Note: the PDK is modified. The flow below ran on IHP SG13G2 with a modified .lib file, in which the cells' delays, pin capacitances and power were randomly rescaled. The results are therefore not those of the original IHP SG13G2. The other PDK files (.lef, .gds, wire RC) are unchanged.

`src/rtl/hog_frame_sequencer.sv`:
```
// hog_frame_sequencer: frame-level controller for the scaling/HOG datapath.
// Scatters a raster pixel stream 2x2-interleaved into four image banks,
// kicks the scaler, waits for scaling and feature-write completion, and
// reports frame completion or a wait timeout.
module hog_frame_sequencer #(
   parameter int unsigned RAM_AW  = 17,
   parameter int unsigned P_WIDTH = 8,
   parameter int unsigned IMGX    = 136,
   parameter int unsigned IMGY    = 136,
   parameter int unsigned TIMEOUT = 24'hFF_FFFF
) (
   input  logic               aclk,
   input  logic               arest_n,
   input  logic               frame_go,
   input  logic               sw_abort,
   input  logic               pix_valid,
   input  logic [P_WIDTH-1:0] pix_data,
   output logic               pix_ready,
   input  logic               res_busy,
   output logic [3:0]         init_ena,
   output logic [RAM_AW-1:0]  init_addra,
   output logic [P_WIDTH-1:0] init_dina,
   output logic               start,
   input  logic               scaling_finish,
   input  logic               write_feature_done,
   output logic               frame_done,
   output logic               busy,
   output logic               timeout_err,
   output logic [2:0]         state_o
);

   localparam int unsigned CW    = (IMGX > 1) ? $clog2(IMGX) : 1;
   localparam int unsigned RW    = (IMGY > 1) ? $clog2(IMGY) : 1;
   localparam int unsigned WW    = (TIMEOUT > 1) ? $clog2(TIMEOUT + 1) : 1;
   localparam int unsigned HALFX = IMGX / 2;

   typedef enum logic [2:0] {
      S_IDLE  = 3'd0,
      S_LOAD  = 3'd1,
      S_START = 3'd2,
      S_SCALE = 3'd3,
      S_HOG   = 3'd4,
      S_DONE  = 3'd5
   } state_t;

   state_t               state, state_d;
   logic [CW-1:0]        col, col_d;
   logic [RW-1:0]        row, row_d;
   logic [WW-1:0]        wait_cnt, wait_d;
   logic                 wfd_seen, wfd_seen_d;
   logic                 timeout_d, start_d, done_d;
   logic [3:0]           ena_d;
   logic [RAM_AW-1:0]    addr_d;
   logic [P_WIDTH-1:0]   din_d;

   logic                 accept_c;
   logic                 last_col_c;
   logic                 last_pix_c;
   logic                 wait_expired_c;
   logic [1:0]           bank_c;
   logic [31:0]          addr_full_c;

   // Pixel acceptance and bank/address decode for the current raster position
   assign pix_ready      = (state == S_LOAD) && !res_busy;
   assign accept_c       = pix_valid && pix_ready;
   assign last_col_c     = (col == CW'(IMGX - 1));
   assign last_pix_c     = last_col_c && (row == RW'(IMGY - 1));
   assign bank_c         = {row[0], col[0]};
   assign addr_full_c    = 32'(row >> 1) * 32'(HALFX) + 32'(col >> 1);
   assign wait_expired_c = (wait_cnt == WW'(TIMEOUT - 1));

   assign busy    = (state != S_IDLE);
   assign state_o = state;

   // Next-state and next-output logic; abort overrides every transition
   always_comb begin
      state_d     = state;
      col_d       = col;
      row_d       = row;
      wait_d      = wait_cnt;
      wfd_seen_d  = wfd_seen;
      timeout_d   = timeout_err;
      start_d     = 1'b0;
      done_d      = 1'b0;
      ena_d       = 4'b0000;
      addr_d      = init_addra;
      din_d       = init_dina;

      case (state)
         S_IDLE: begin
            if (frame_go) begin
               col_d     = '0;
               row_d     = '0;
               timeout_d = 1'b0;
               state_d   = S_LOAD;
            end
         end
         S_LOAD: begin
            if (accept_c) begin
               ena_d  = 4'b0001 << bank_c;
               addr_d = RAM_AW'(addr_full_c);
               din_d  = pix_data;
               if (last_pix_c) begin
                  state_d = S_START;
               end else if (last_col_c) begin
                  col_d = '0;
                  row_d = row + RW'(1);
               end else begin
                  col_d = col + CW'(1);
               end
            end
         end
         S_START: begin
            start_d    = 1'b1;
            wait_d     = '0;
            wfd_seen_d = 1'b0;
            state_d    = S_SCALE;
         end
         S_SCALE: begin
            wait_d = wait_cnt + WW'(1);
            if (write_feature_done) begin
               wfd_seen_d = 1'b1;
            end
            if (scaling_finish) begin
               wait_d  = '0;
               state_d = S_HOG;
            end else if (wait_expired_c) begin
               timeout_d = 1'b1;
               state_d   = S_IDLE;
            end
         end
         S_HOG: begin
            wait_d = wait_cnt + WW'(1);
            if (write_feature_done || wfd_seen) begin
               wfd_seen_d = 1'b0;
               state_d    = S_DONE;
            end else if (wait_expired_c) begin
               timeout_d = 1'b1;
               state_d   = S_IDLE;
            end
         end
         S_DONE: begin
            done_d  = 1'b1;
            state_d = S_IDLE;
         end
         default: begin
            state_d = S_IDLE;
         end
      endcase

      if (sw_abort) begin
         state_d    = S_IDLE;
         ena_d      = 4'b0000;
         start_d    = 1'b0;
         done_d     = 1'b0;
         wfd_seen_d = 1'b0;
         timeout_d  = timeout_err;
      end
   end

   // State, counters and registered outputs
   always_ff @(posedge aclk or negedge arest_n) begin
      if (!arest_n) begin
         state       <= S_IDLE;
         col         <= '0;
         row         <= '0;
         wait_cnt    <= '0;
         wfd_seen    <= 1'b0;
         timeout_err <= 1'b0;
         start       <= 1'b0;
         frame_done  <= 1'b0;
         init_ena    <= 4'b0000;
         init_addra  <= '0;
         init_dina   <= '0;
      end else begin
         state       <= state_d;
         col         <= col_d;
         row         <= row_d;
         wait_cnt    <= wait_d;
         wfd_seen    <= wfd_seen_d;
         timeout_err <= timeout_d;
         start       <= start_d;
         frame_done  <= done_d;
         init_ena    <= ena_d;
         init_addra  <= addr_d;
         init_dina   <= din_d;
      end
   end

endmodule

```
`config.mk`:
```
export PLATFORM = ihp-sg13g2
export DESIGN_NAME = hog_frame_sequencer
export DESIGN_NICKNAME = d
export VERILOG_FILES = /design/src/rtl/hog_frame_sequencer.sv
export SDC_FILE = /design/constraint.sdc
export NUM_CORES = 1
export LEC_CHECK = 0
export CORE_ASPECT_RATIO = 1.5
export CORE_UTILIZATION = 50
export DETAILED_ROUTE_END_ITERATION = 6
export DONT_BUFFER_PORTS = 1
export GPL_ROUTABILITY_DRIVEN = 0
export LIB_FILES = /design/modified/sg13g2_stdcell_typ_1p20V_25C.lib
export PLACE_DENSITY_LB_ADDON = 0.25
export SYNTH_ARGS = -nofsm -noshare
export SYNTH_HDL_FRONTEND = slang
export SYNTH_SLANG_ARGS = --single-unit
```
`constraint.sdc`:
```
create_clock -name aclk -period 3.2 [get_ports aclk]
set_input_delay 0.16 -clock aclk [delete_from_list [all_inputs] [get_ports aclk]]
set_output_delay 0.16 -clock aclk [all_outputs]
set_load 0.02 [all_outputs]
```
`ihp-sg13g2_excerpts/config.mk`:
```
# Some lines of ihp-sg13g2/config.mk
# A value set with ?= is a default, which the design's own settings replace.
export DONT_USE_CELLS += \
sg13g2_lgcp_1 \
sg13g2_sighold \
sg13g2_slgcp_1 \
sg13g2_dfrbp_2
export IO_PLACER_V ?= Metal2
export IO_PLACER_H ?= Metal3
export CORE_MARGIN ?= 17.5
export PLACE_DENSITY ?= 0.65
export MIN_ROUTING_LAYER    ?= Metal2
export MAX_ROUTING_LAYER    ?= Metal5
```
`ihp-sg13g2_excerpts/tech.lef`:
```
# Some lines of ihp-sg13g2/lef/sg13g2_tech.lef
LAYER Metal2
  TYPE ROUTING ;
  DIRECTION VERTICAL ;
  PITCH 0.48 ;
  WIDTH 0.20 ;
END Metal2
LAYER Metal3
  TYPE ROUTING ;
  DIRECTION HORIZONTAL ;
  PITCH 0.42 ;
  WIDTH 0.20 ;
END Metal3
LAYER Metal4
  TYPE ROUTING ;
  DIRECTION VERTICAL ;
  PITCH 0.48 ;
  WIDTH 0.20 ;
END Metal4
LAYER Metal5
  TYPE ROUTING ;
  DIRECTION HORIZONTAL ;
  PITCH 0.42 ;
  WIDTH 0.20 ;
END Metal5
# Some lines of ihp-sg13g2/lef/sg13g2_stdcell.lef
SITE CoreSite
  CLASS CORE ;
  SIZE 0.48 BY 3.78 ;
END CoreSite
```
`ihp-sg13g2_excerpts/setRC.tcl`:
```
# Some lines of ihp-sg13g2/setRC.tcl
# Resistance in kohm and capacitance in pF, per um of wire. Final timing uses extracted values instead.
set_layer_rc -layer Metal2 -resistance 2.53519E-03 -capacitance 1.69121E-04
set_layer_rc -layer Metal3 -resistance 1.54329E-03 -capacitance 1.82832E-04
set_layer_rc -layer Metal4 -resistance 6.31424E-04 -capacitance 1.66454E-04
set_layer_rc -layer Metal5 -resistance 6.84051E-04 -capacitance 8.57431E-05
set_wire_rc -signal -resistance 2.07259E-03 -capacitance 1.73072E-04
set_wire_rc -clock -resistance 2.48603E-03 -capacitance 1.44812E-04
```
`ihp-sg13g2_excerpts/modified/cells.lib`:
```
/* Modified .lib (not the original IHP SG13G2 values) */
/* Excerpt of the modified library that the flow read. It holds, for a selection of cell families,
   the type with the most instances after synthesis. Some cells of the worst setup path after layout
   are included. Some of that path's arcs have their delay table, with only the index points near
   the path's slews and loads. Further tables are examples, with their first few index points only.
   Everything else is left out. */
/* /design/modified/sg13g2_stdcell_typ_1p20V_25C.lib (modified) */
library (sg13g2_stdcell_typ_1p20V_25C) {
  delay_model : table_lookup;
  capacitive_load_unit (1,pf);
  leakage_power_unit : "1pW";
  time_unit : "1ns";
  voltage_unit : "1V";
  nom_voltage : 1.2;
  power_lut_template (POWER_7x7ds1) {
    variable_1 : input_transition_time;
    variable_2 : total_output_net_capacitance;
  }
  lu_table_template (TIMING_DELAY_7x7ds1) {
    variable_1 : input_net_transition;
    variable_2 : total_output_net_capacitance;
  }
  power_lut_template (passive_POWER_7x1ds1) {
    variable_1 : input_transition_time;
  }
  cell (sg13g2_a21oi_1) {
    area : 9.072;
    cell_leakage_power : 51.5147;
    pin (Y) {
      direction : "output";
      function : "!((A1*A2)+B1)";
      timing () {
        related_pin : "A1";
        timing_sense : negative_unate;
        timing_type : combinational;
        cell_rise (TIMING_DELAY_7x7ds1) {
          index_1 ("0.0186, 0.0966, 0.174");
          index_2 ("0.001, 0.0234, 0.039");
          values ( \
            "0.0379973, 0.144749, 0.217676", \
            "0.0588447, 0.171041, 0.244311", \
            "0.0702566, 0.193146, 0.267349" \
          );
        }
      }
    }
    pin (A1) {
      direction : "input";
      capacitance : 0.00364684;
    }
    pin (A2) {
      direction : "input";
      capacitance : 0.00368988;
    }
    pin (B1) {
      direction : "input";
      capacitance : 0.00348273;
    }
  }
  cell (sg13g2_and2_1) {
    area : 9.072;
    cell_leakage_power : 99.0792;
    pin (X) {
      direction : "output";
      function : "(A*B)";
      timing () {
        related_pin : "A";
        timing_sense : positive_unate;
        timing_type : combinational;
        cell_rise (TIMING_DELAY_7x7ds1) {
          index_1 ("0.0186, 0.0966");
          index_2 ("0.001, 0.0234, 0.039");
          values ( \
            "0.0497231, 0.101311, 0.134089", \
            "0.0738654, 0.126184, 0.158904" \
          );
        }
      }
    }
    pin (A) {
      direction : "input";
      capacitance : 0.0030765;
    }
    pin (B) {
      direction : "input";
      capacitance : 0.00306871;
    }
  }
  cell (sg13g2_buf_1) {
    area : 7.2576;
    pin (X) {
      direction : "output";
      function : "A";
      timing () {
        related_pin : "A";
        timing_sense : positive_unate;
        timing_type : combinational;
        cell_rise (TIMING_DELAY_7x7ds1) {
          index_1 ("0.174, 0.3294");
          index_2 ("0.039, 0.0648");
          values ( \
            "0.201482, 0.269102", \
            "0.231415, 0.298729" \
          );
        }
        cell_fall (TIMING_DELAY_7x7ds1) {
          index_1 ("0.0966, 0.174");
          index_2 ("0.0234, 0.039");
          values ( \
            "0.133608, 0.16646", \
            "0.153656, 0.186611" \
          );
        }
      }
    }
    pin (A) {
      direction : "input";
      capacitance : 0.00269343;
    }
  }
  cell (sg13g2_buf_8) {
    area : 23.5872;
    cell_leakage_power : 304.784;
    pin (X) {
      direction : "output";
      function : "A";
    }
    pin (A) {
      direction : "input";
      capacitance : 0.0101933;
    }
  }
  cell (sg13g2_dfrbpq_1) {
    area : 48.9888;
    cell_leakage_power : 306.31;
    pin (Q) {
      direction : "output";
      function : "IQ";
      timing () {
        related_pin : "CLK";
        timing_sense : non_unate;
        timing_type : rising_edge;
        cell_rise (TIMING_DELAY_7x7ds1) {
          index_1 ("0.0186, 0.0966");
          index_2 ("0.001, 0.0234, 0.039, 0.0648");
          values ( \
            "0.171943, 0.243712, 0.291359, 0.370416", \
            "0.213271, 0.285672, 0.333447, 0.412111" \
          );
        }
      }
    }
    pin (CLK) {
      direction : "input";
      capacitance : 0.00329592;
      internal_power () {
        rise_power (passive_POWER_7x1ds1) {
          index_1 ("0.0186, 0.0966, 0.174");
          values ( \
            "0.0148027, 0.0142851, 0.0143204" \
          );
        }
      }
    }
    pin (D) {
      direction : "input";
      capacitance : 0.00168935;
    }
    pin (RESET_B) {
      direction : "input";
      capacitance : 0.00605313;
    }
    ff (IQ,IQN) {
      clear : "RESET_B'";
      clocked_on : "CLK";
      next_state : "D";
    }
  }
  cell (sg13g2_inv_1) {
    area : 5.4432;
    cell_leakage_power : 48.5125;
    pin (Y) {
      direction : "output";
      function : "!(A)";
      timing () {
        related_pin : "A";
        timing_sense : negative_unate;
        timing_type : combinational;
        cell_rise (TIMING_DELAY_7x7ds1) {
          index_1 ("0.0186, 0.0966");
          index_2 ("0.001, 0.0234, 0.039");
          values ( \
            "0.01748, 0.0721624, 0.108916", \
            "0.0338584, 0.108272, 0.146491" \
          );
        }
      }
    }
    pin (A) {
      direction : "input";
      capacitance : 0.00275275;
    }
  }
  cell (sg13g2_mux2_1) {
    area : 18.144;
    cell_leakage_power : 155.194;
    pin (X) {
      direction : "output";
      function : "(!S*A0)+(S*A1)";
      timing () {
        related_pin : "A0";
        timing_sense : positive_unate;
        timing_type : combinational;
        cell_rise (TIMING_DELAY_7x7ds1) {
          index_1 ("0.0186, 0.0966, 0.174");
          index_2 ("0.001, 0.0234, 0.039");
          values ( \
            "0.0785401, 0.148746, 0.192875", \
            "0.113845, 0.184382, 0.228606", \
            "0.13787, 0.209294, 0.253661" \
          );
        }
      }
      internal_power () {
        related_pin : "S";
        rise_power (POWER_7x7ds1) {
          index_1 ("0.0186, 0.0966, 0.174");
          index_2 ("0.001, 0.0234, 0.039");
          values ( \
            "0.0134336, 0.0139969, 0.0140376", \
            "0.0132984, 0.0138332, 0.0139196", \
            "0.0132523, 0.0136822, 0.0137734" \
          );
        }
      }
    }
    pin (A0) {
      direction : "input";
      capacitance : 0.00369813;
    }
    pin (A1) {
      direction : "input";
      capacitance : 0.00383653;
    }
    pin (S) {
      direction : "input";
      capacitance : 0.00671691;
    }
  }
  cell (sg13g2_nand2_1) {
    area : 7.2576;
    cell_leakage_power : 64.9965;
    pin (Y) {
      direction : "output";
      function : "!(A*B)";
      timing () {
        related_pin : "B";
        timing_sense : negative_unate;
        timing_type : combinational;
        cell_fall (TIMING_DELAY_7x7ds1) {
          index_1 ("0.0966, 0.174");
          index_2 ("0.001, 0.0234, 0.039");
          values ( \
            "0.0567097, 0.156807, 0.218052", \
            "0.0702726, 0.186541, 0.250802" \
          );
        }
      }
    }
    pin (A) {
      direction : "input";
      capacitance : 0.00337654;
    }
    pin (B) {
      direction : "input";
      capacitance : 0.0034844;
    }
  }
  cell (sg13g2_nor2_1) {
    area : 7.2576;
    cell_leakage_power : 38.1448;
    pin (Y) {
      direction : "output";
      function : "!(A+B)";
    }
    pin (A) {
      direction : "input";
      capacitance : 0.00340556;
    }
    pin (B) {
      direction : "input";
      capacitance : 0.00326935;
    }
  }
  cell (sg13g2_nor3_1) {
    area : 9.072;
    pin (Y) {
      direction : "output";
      function : "!(A+B+C)";
      timing () {
        related_pin : "C";
        timing_sense : negative_unate;
        timing_type : combinational;
        cell_rise (TIMING_DELAY_7x7ds1) {
          index_1 ("0.0966, 0.174");
          index_2 ("0.001, 0.0234, 0.039");
          values ( \
            "0.065541, 0.233962, 0.346425", \
            "0.0790461, 0.258831, 0.371037" \
          );
        }
      }
    }
    pin (A) {
      direction : "input";
      capacitance : 0.0033723;
    }
    pin (B) {
      direction : "input";
      capacitance : 0.00338493;
    }
    pin (C) {
      direction : "input";
      capacitance : 0.00324661;
    }
  }
  cell (sg13g2_o21ai_1) {
    area : 9.072;
    cell_leakage_power : 70.9184;
    pin (Y) {
      direction : "output";
      function : "!((A1+A2)*B1)";
      timing () {
        related_pin : "A2";
        timing_sense : negative_unate;
        timing_type : combinational;
        cell_rise (TIMING_DELAY_7x7ds1) {
          index_1 ("0.0186, 0.0966, 0.174");
          index_2 ("0.001, 0.0234");
          values ( \
            "0.0438629, 0.162273", \
            "0.065923, 0.188994", \
            "0.0814065, 0.215096" \
          );
        }
      }
      internal_power () {
        related_pin : "B1";
        rise_power (POWER_7x7ds1) {
          index_1 ("0.0186, 0.0966");
          index_2 ("0.001, 0.0234");
          values ( \
            "0.0022785, 0.00296946", \
            "0.00207216, 0.00265191" \
          );
        }
      }
    }
    pin (A1) {
      direction : "input";
      capacitance : 0.00407958;
    }
    pin (A2) {
      direction : "input";
      capacitance : 0.00404213;
    }
    pin (B1) {
      direction : "input";
      capacitance : 0.00388365;
    }
  }
  cell (sg13g2_or2_1) {
    area : 9.072;
    cell_leakage_power : 76.9797;
    pin (X) {
      direction : "output";
      function : "(A+B)";
      timing () {
        related_pin : "A";
        timing_sense : positive_unate;
        timing_type : combinational;
        cell_rise (TIMING_DELAY_7x7ds1) {
          index_1 ("0.0186, 0.0966, 0.174");
          index_2 ("0.001, 0.0234");
          values ( \
            "0.052421, 0.113777", \
            "0.0869833, 0.148826", \
            "0.109272, 0.171924" \
          );
        }
      }
    }
    pin (A) {
      direction : "input";
      capacitance : 0.00303656;
    }
    pin (B) {
      direction : "input";
      capacitance : 0.00282546;
    }
  }
  cell (sg13g2_tielo) {
    area : 7.2576;
    cell_leakage_power : 37.0227;
    pin (L_LO) {
      direction : "output";
      function : "0";
    }
  }
  cell (sg13g2_xnor2_1) {
    area : 14.5152;
    cell_leakage_power : 91.5405;
    pin (Y) {
      direction : "output";
      function : "!(A^B)";
      timing () {
        related_pin : "A";
        timing_sense : non_unate;
        timing_type : combinational;
        cell_rise (TIMING_DELAY_7x7ds1) {
          index_1 ("0.0186, 0.0966, 0.174");
          index_2 ("0.001, 0.0234, 0.039");
          values ( \
            "0.0380773, 0.13049, 0.193443", \
            "0.0573565, 0.153008, 0.216215", \
            "0.069333, 0.172457, 0.23621" \
          );
        }
      }
    }
    pin (A) {
      direction : "input";
      capacitance : 0.00702724;
    }
    pin (B) {
      direction : "input";
      capacitance : 0.00636039;
    }
  }
}
```
The following results are with the modified .lib, not the original.
== After elaboration in Yosys (flattened, before gate mapping) ==
Index checks and enable logic that the tools add are counted.

* Output and inout port bits: 37
* Bits of input ports: 16
* Register bits: 76
* Word-level logic and storage cells: 89

* Shift operators: 1
* Reductions and logical operators: 17
* Bitwise gates (word level): 1
* Muxes and demuxes: 35
* Add/sub/neg operators: 4
* Eq/ne operators: 19
* $mul: 1

{| class="wikitable"
|+ Operators by type and width
! cell !! count
|-
| $pmux 24 s3 || 1
|-
| $mux 8 || 7
|-
| $pmux 8 s2 || 2
|-
| $add 24x1->24 const B || 1
|-
| $eq 24x24->1 const B || 1
|-
| $mux 24 || 1
|-
| $mux 3 || 7
|-
| $add 8x1->8 const B || 2
|-
| $eq 8x8->1 const B || 2
|-
| $add 14x7->15 || 1
|-
| $ne 3x3->1 const B || 5
|-
| $pmux 3 s5 || 1
|-
| $mul 7x5->12 const B || 1
|-
| $mux 4 || 3
|-
| $ne 2x2->1 const B || 6
|-
| $mux 1 || 11
|-
| $reduce_and 5->1 || 2
|-
| $reduce_bool 3->1 || 3
|-
| $eq 3x2->1 const B || 2
|-
| $eq 3x3->1 const B || 2
|-
| $pmux 1 s3 || 2
|-
| $reduce_and 3->1 || 2
|-
| $reduce_and 4->1 || 1
|-
| $reduce_bool 4->1 || 1
|-
| 9 further kinds || 11
|}

== Logic depth before layout (Yosys ltp) ==
* Depth in word-level cells: 6
* Mapped depth: 10

== Worst setup path after synthesis ==
Ideal clock, no wire load.

* Path kind: reg-to-reg
* From: register state[0] (netlist: state_o[0])
* To: register init_addra[10]
* Stages on the path, launching flop included: 7
* Clock period less this slack: 1.274 ns
* Path slack: 1.926 ns
* Arrival: 1.142 ns
* Library setup time: 0.132 ns
* Path buffers: 3
* Required time: 3.068 ns
* Cell sequence: dfrbpq_1 -> buf_4 -> buf_2 -> nand4_1 -> buf_8 -> or4_2 -> nand4_1

* Word-level cells in the longest chain between the ends: 4

{| class="wikitable"
|+ RTL lines
! item !! line !! source
|-
| start, declared || 46 || <nowiki>state_t state, state_d;</nowiki>
|-
| start signal, assigned || 176 || <nowiki>state <= state_d;</nowiki>
|-
| $eq 3x1->1 (*) || 64, 89 ||
|-
| $logic_and 1x1->1 || 64 || <nowiki>assign pix_ready = (state == S_LOAD) && !res_busy;</nowiki>
|-
| $logic_and 1x1->1 || 65 || <nowiki>assign accept_c = pix_valid && pix_ready;</nowiki>
|-
| $reduce_and 2->1 (no line) (*) || -- ||
|-
| end signal, assigned || 185 || <nowiki>init_addra <= addr_d;</nowiki>
|-
| end, declared || 21 || <nowiki>output logic [RAM_AW-1:0] init_addra,</nowiki>
|}

Every way passes the cells marked *; elsewhere a longest branch is shown, timed or not.
A chain may end at the register's enable or synchronous reset.

== Final worst setup path ==
* From: register state[1] (netlist: state_o[1])
* To: register wait_cnt[13]

* Word-level cells in the longest chain between the ends: 2
* Elaborated cells between the ends (all ways): 5

{| class="wikitable"
|+ RTL lines
! item !! line !! source
|-
| $eq 3x3->1 / $eq 3x2->1 (equally long branches) || 89 || <nowiki>case (state)</nowiki>
|-
| $pmux 24 s3 / $reduce_bool 3->1 (equally long branches) || -- ||
|-
| end signal, assigned || 179 || <nowiki>wait_cnt <= wait_d;</nowiki>
|-
| end, declared || 49 || <nowiki>logic [WW-1:0] wait_cnt, wait_d;</nowiki>
|}

Several ways; a longest one is shown, not always the timed one.

== Use of the excerpt's cells after synthesis ==
{| class="wikitable"
|+ Instances and area
! cell !! count !! area (um2)
|-
| dfrbpq_1 || 73 || 3,576.2
|-
| o21ai_1 || 55 || 499.0
|-
| nand2_1 || 44 || 319.3
|-
| nor2_1 || 33 || 239.5
|-
| a21oi_1 || 29 || 263.1
|-
| inv_1 || 23 || 125.2
|-
| mux2_1 || 19 || 344.7
|-
| xnor2_1 || 16 || 232.2
|-
| buf_8 || 14 || 330.2
|-
| nor3_1 || 13 || 117.9
|-
| and2_1 || 10 || 90.7
|-
| buf_1 || 5 || 36.3
|-
| or2_1 || 4 || 36.3
|-
| tielo || 1 || 7.3
|-
| types not in the excerpt (25) || 162 || 1,959.2
|-
| all cells || 501 || 8,177.2
|}

== Cell delays on the worst setup path of the routed design ==
With extracted wires. A load is pins plus wire; the timer also models wire resistance, so a delay can differ from the table's value at that load.

* Path kind: reg-to-reg
* Clock arrival at the launching flip-flop: 0.2987 ns

{| class="wikitable"
|+ Arcs
! cell !! pins !! transitions !! wire delay to the input (ns) !! input slew (ns) !! fanout !! output load (pF) !! cell delay (ns) !! output arrival (ns)
|-
| dfrbpq_1 || CLK to Q || rise to rise || 0.0000 || 0.0268 || 3 || 0.0381 || 0.2925 || 0.5912
|-
| buf_1 || A to X || rise to rise || 0.0002 || 0.1753 || 8 || 0.0416 || 0.2084 || 0.7998
|-
| nand2_1 || B to Y || rise to fall || 0.0004 || 0.1645 || 4 || 0.0179 || 0.1549 || 0.9552
|-
| nor3_1 || C to Y || fall to rise || 0.0001 || 0.1343 || 3 || 0.0106 || 0.1468 || 1.1020
|-
| nor2_1 || A to Y || rise to fall || 0.0000 || 0.1488 || 6 || 0.0318 || 0.1386 || 1.2406
|-
| buf_1 || A to X || fall to fall || 0.0007 || 0.1042 || 7 || 0.0313 || 0.1518 || 1.3931
|-
| buf_1 || A to X || fall to fall || 0.0006 || 0.0968 || 8 || 0.0368 || 0.1615 || 1.5552
|-
| nor2_1 || A to Y || fall to rise || 0.0003 || 0.1122 || 3 || 0.0134 || 0.1199 || 1.6754
|-
| nand2_1 || B to Y || rise to fall || 0.0001 || 0.1168 || 1 || 0.0075 || 0.0906 || 1.7662
|-
| o21ai_1 || A2 to Y || fall to rise || 0.0001 || 0.0594 || 1 || 0.0032 || 0.0674 || 1.8337
|}

* Arrival: 1.8338 ns
* Required time: 3.3571 ns
* Path slack: 1.5233 ns

The following results are with the modified .lib, not the original.
==> flow_metrics.py <==
metrics = {
    "critical_path": {
        "cp_cell_sequence": "buf_1, nand2_1, nor3_1, nor2_1, buf_1, buf_1, nor2_1, nand2_1, o21ai_1",
        "crit_top_cell": "buf_1",
        "cp.arrival_ns": 1.83,
        "slowest_stage": "dfrbpq_1",
        "max_stage_delay_ns": 0.29,
        "cp_max_fo": 8,
        "cp-start-kind": "flip-flop",
        "path_depth": 9,
        "criticalPathCategory": "reg -> reg",
        "critPathTopFamily": "simple AND/OR/NAND/NOR gates",
        "cp.buffers_inverters": 3,
        "required_ns": 3.36,
        "worstSetupEndpointType": "flip-flop",
        "reg2reg_depth": 9,
    },
    "finish": {
        "area_growth_pct": 7.43,
        "nets": 544,
        "final_common_cell": "dfrbpq_1",
        "most-common-layout-cells": "dfrbpq_1 (73), o21ai_1 (55), nand2_1 (44), buf_1 (34), nor2_1 (33)",
        "drive_above_1_share_pct": 8.07,
        "antenna_cells": 0,
        "fillers": 891,
        "instances_no_fill": 533,
    },
    "timing": {
        "maxSlewHeadroom_pct": 78.1,
        "rsz0062_at_grt": "false",
        "setup_ws_ns": 1.52,
        "fmax_mhz": 596,
        "fin_crit_ns": 1.68,
        "fanout_violations": 1,
        "setup_tns_ns": 0,
        "tightestPinTransition_ns": 0.548,
        "worst_hold_slack_ns": -0.0148,
        "hold_viol": 19,
        "period_share_pct": 52.4,
        "maxSlewViolCount": 0,
        "setup_violations": 0,
        "fin_skew_ns": 0.00964,
    },
    "route": {
        "route.detailed.drc": 0,
        "num_vias": 3667,
        "routed_wl_mm": 14.7,
        "ant_nets": 0,
        "first_iter_violations": 325,
        "avgRoutedWirePerCell_um": 27.7,
        "viasPerCell": 6.88,
        "dr.pass1.iters": 4,
    },
    "cts": {
        "cts_root_buffer": "buf_8",
        "clk_path_buf_depth": 2,
        "cts_htree_levels": 4,
        "cts_buffers": 17,
        "clk_latency_ns": 0.30,
        "cts_tree": "done",
        "cts_resized": 0,
        "path_clk_slew_ns": 0.03,
        "cts_sinks": 73,
        "postCtsSetupBuffers": 0,
    },
    "floorplanning": {
        "rows": 41,
        "coreArea_um2": 16100,
        "start_util_pct": 50.7,
        "fp.dieArea_um2": 26700,
        "ios": 53,
        "nWellTaps": 0,
        "die_w_um": 139,
        "die_h_um": 192,
    },
    "yosys": {
        "post_synth_num_cell_types": 39,
        "synth_seq_cells": 73,
        "synth_area_per_cell_um2": 16.3,
        "yosys_warnings": 1,
        "synth_area_um2": 8180,
        "netlist_top_cells_area": "dfrbpq_1 (44%), o21ai_1 (6.1%), mux2_1 (4.2%)",
        "yosys.area.top_type_share_pct": 43.7,
        "syn_inst": 501,
        "yosys.area.top_type": "dfrbpq_1",
        "seq_area_frac_synth_pct": 43.7,
    },
    "global_routing": {
        "grt_start_max_net_pins": 74,
        "grt_pass1_vias": 3590,
        "grt_pass1_wl_mm": 23.6,
        "grt_use_total_pct": 7.91,
        "globalRouteOverflowTotal": 0,
        "antenna_found_initial": 0,
    },
    "placed_design": {
        "port_buffers": 0,
        "dp_slack_ns": 1.54,
        "dp_hpwl_mm": 10.8,
        "dp_cells": 493,
    },
    "min_path": {
        "hold_path.class": "in -> async",
    },
    "status": {
        "status": "complete, but fails checks",
        "failed_checks": "hold timing, fanout limit",
    },
    "power": {
        "irDropWorstVdd_uv": 5600,
        "power.total_mw": 4.14,
        "power_density_nw_per_um2": 472,
        "total_leakage_power_nw": 317,
    },
    "job": {
        "max-cap-violations": 0,
    },
}
==> cell type report <==
class	count	area (um2)	area share [%]
Tie cell	3	21.8	0.248
Timing Repair Buffer	49	492	5.60
Inverter	23	125	1.43
Clock buffer	24	813	9.25
Sequential cell	73	3580	40.7
Multi-Input combinational cell	361	3760	42.8
==> final timing paths <==
| check | startpoint | end | slack (ns) |
|---|---|---|---|
| max | state_o[1]$_DFFE_PN0P_ | wait_cnt[13]$_DFFE_PN0P_ | 1.52 |
| min | arest_n | init_addra[11]$_DFFE_PN0P_ | -0.01 |
| max reg2reg | state_o[1]$_DFFE_PN0P_ | wait_cnt[13]$_DFFE_PN0P_ | 1.52 |
| min reg2reg | wait_cnt[21]$_DFFE_PN0P_ | wait_cnt[21]$_DFFE_PN0P_ | 0.31 |
| max in group asynchronous | arest_n | init_addra[2]$_DFFE_PN0P_ | 2.63 |
| min in group aclk | scaling_finish | state_o[1]$_DFFE_PN0P_ | 0.03 |
==> synthesized netlist by cell type, drive strengths merged <==
cell type  instances
dfrbpq            73
or2                7
tielo              1
nand4             14
nand3             30
nand2             45
nand3b             3
nor3              17
inv               23
and3               4
nor4              15
a22oi              8
o21ai             55
xor2               4
and4               3
and2              10
buf               43
nor2b              5
a221oi             5
nor2              37
nand2b             6
mux2              21
xnor2             16
a21oi             29
or3                1
or4                3
a21o              23
==> registers in the layout (all words and copies together), names as in the netlist <==
| signal | count |
|---|---|
| wait_cnt | 24 |
| row | 8 |
| state_o | 3 |
| wfd_seen | 1 |
| init_dina | 8 |
| timeout_err | 1 |
| start | 1 |
| col | 8 |
| init_addra | 14 |
| init_ena | 4 |
| frame_done | 1 |
==> routing by layer <==
layer	routed length, um	part of all wire (%)	track usage, %	up-vias
Metal3	5190	35	9.78	130
Metal5	0	0	0	-
Metal1	-	-	-	1872
Metal2	8540	58	23.2	1665
Metal4	1020	6.9	0.437	0
==> stage by stage <==
step,util [%],cell area [um2]
2_1_floorplan,-,8190
3_3_place_gp,47.8,7720
3_5_place_dp,47.8,7720
4_1_cts,54.3,8760
5_1_grt,54.4,8790
6_report,54.4,8790
==> where the power goes <==
| part | internal, mW | switching (mW) | total [mW] |
|---|---|---|---|
| sequential | 1.86 | 0.111 | 1.97 |
| clock | 1.53 | 0.349 | 1.88 |
| combinational | 0.151 | 0.146 | 0.298 |
==> timing repair <==
item,in CTS,in global routing
hold buffers,14,1
setup endpoints to repair,0,0
hold endpoints to repair,18,8
==> cells by family after synthesis <==
| kind of cell | after synthesis | synth area share, % |
|---|---|---|
| buf+inv | 66 | 10.2 |
| compound gates | 120 | 14.9 |
| simple gates | 200 | 22.8 |
| mux | 21 | 4.70 |
| xor+xnor | 20 | 3.55 |
| flops | 73 | 43.7 |
| other cells | 1 | 0.0888 |
==> worst reg2reg max path, stage delays in order (launching register included) <==
cell	delay, ns
dfrbpq_1	0.29
buf_1	0.21
nand2_1	0.16
nor3_1	0.15
nor2_1	0.14
buf_1	0.15
buf_1	0.16
nor2_1	0.12
nand2_1	0.09
o21ai_1	0.07
(Power assumes the default switching activity.)
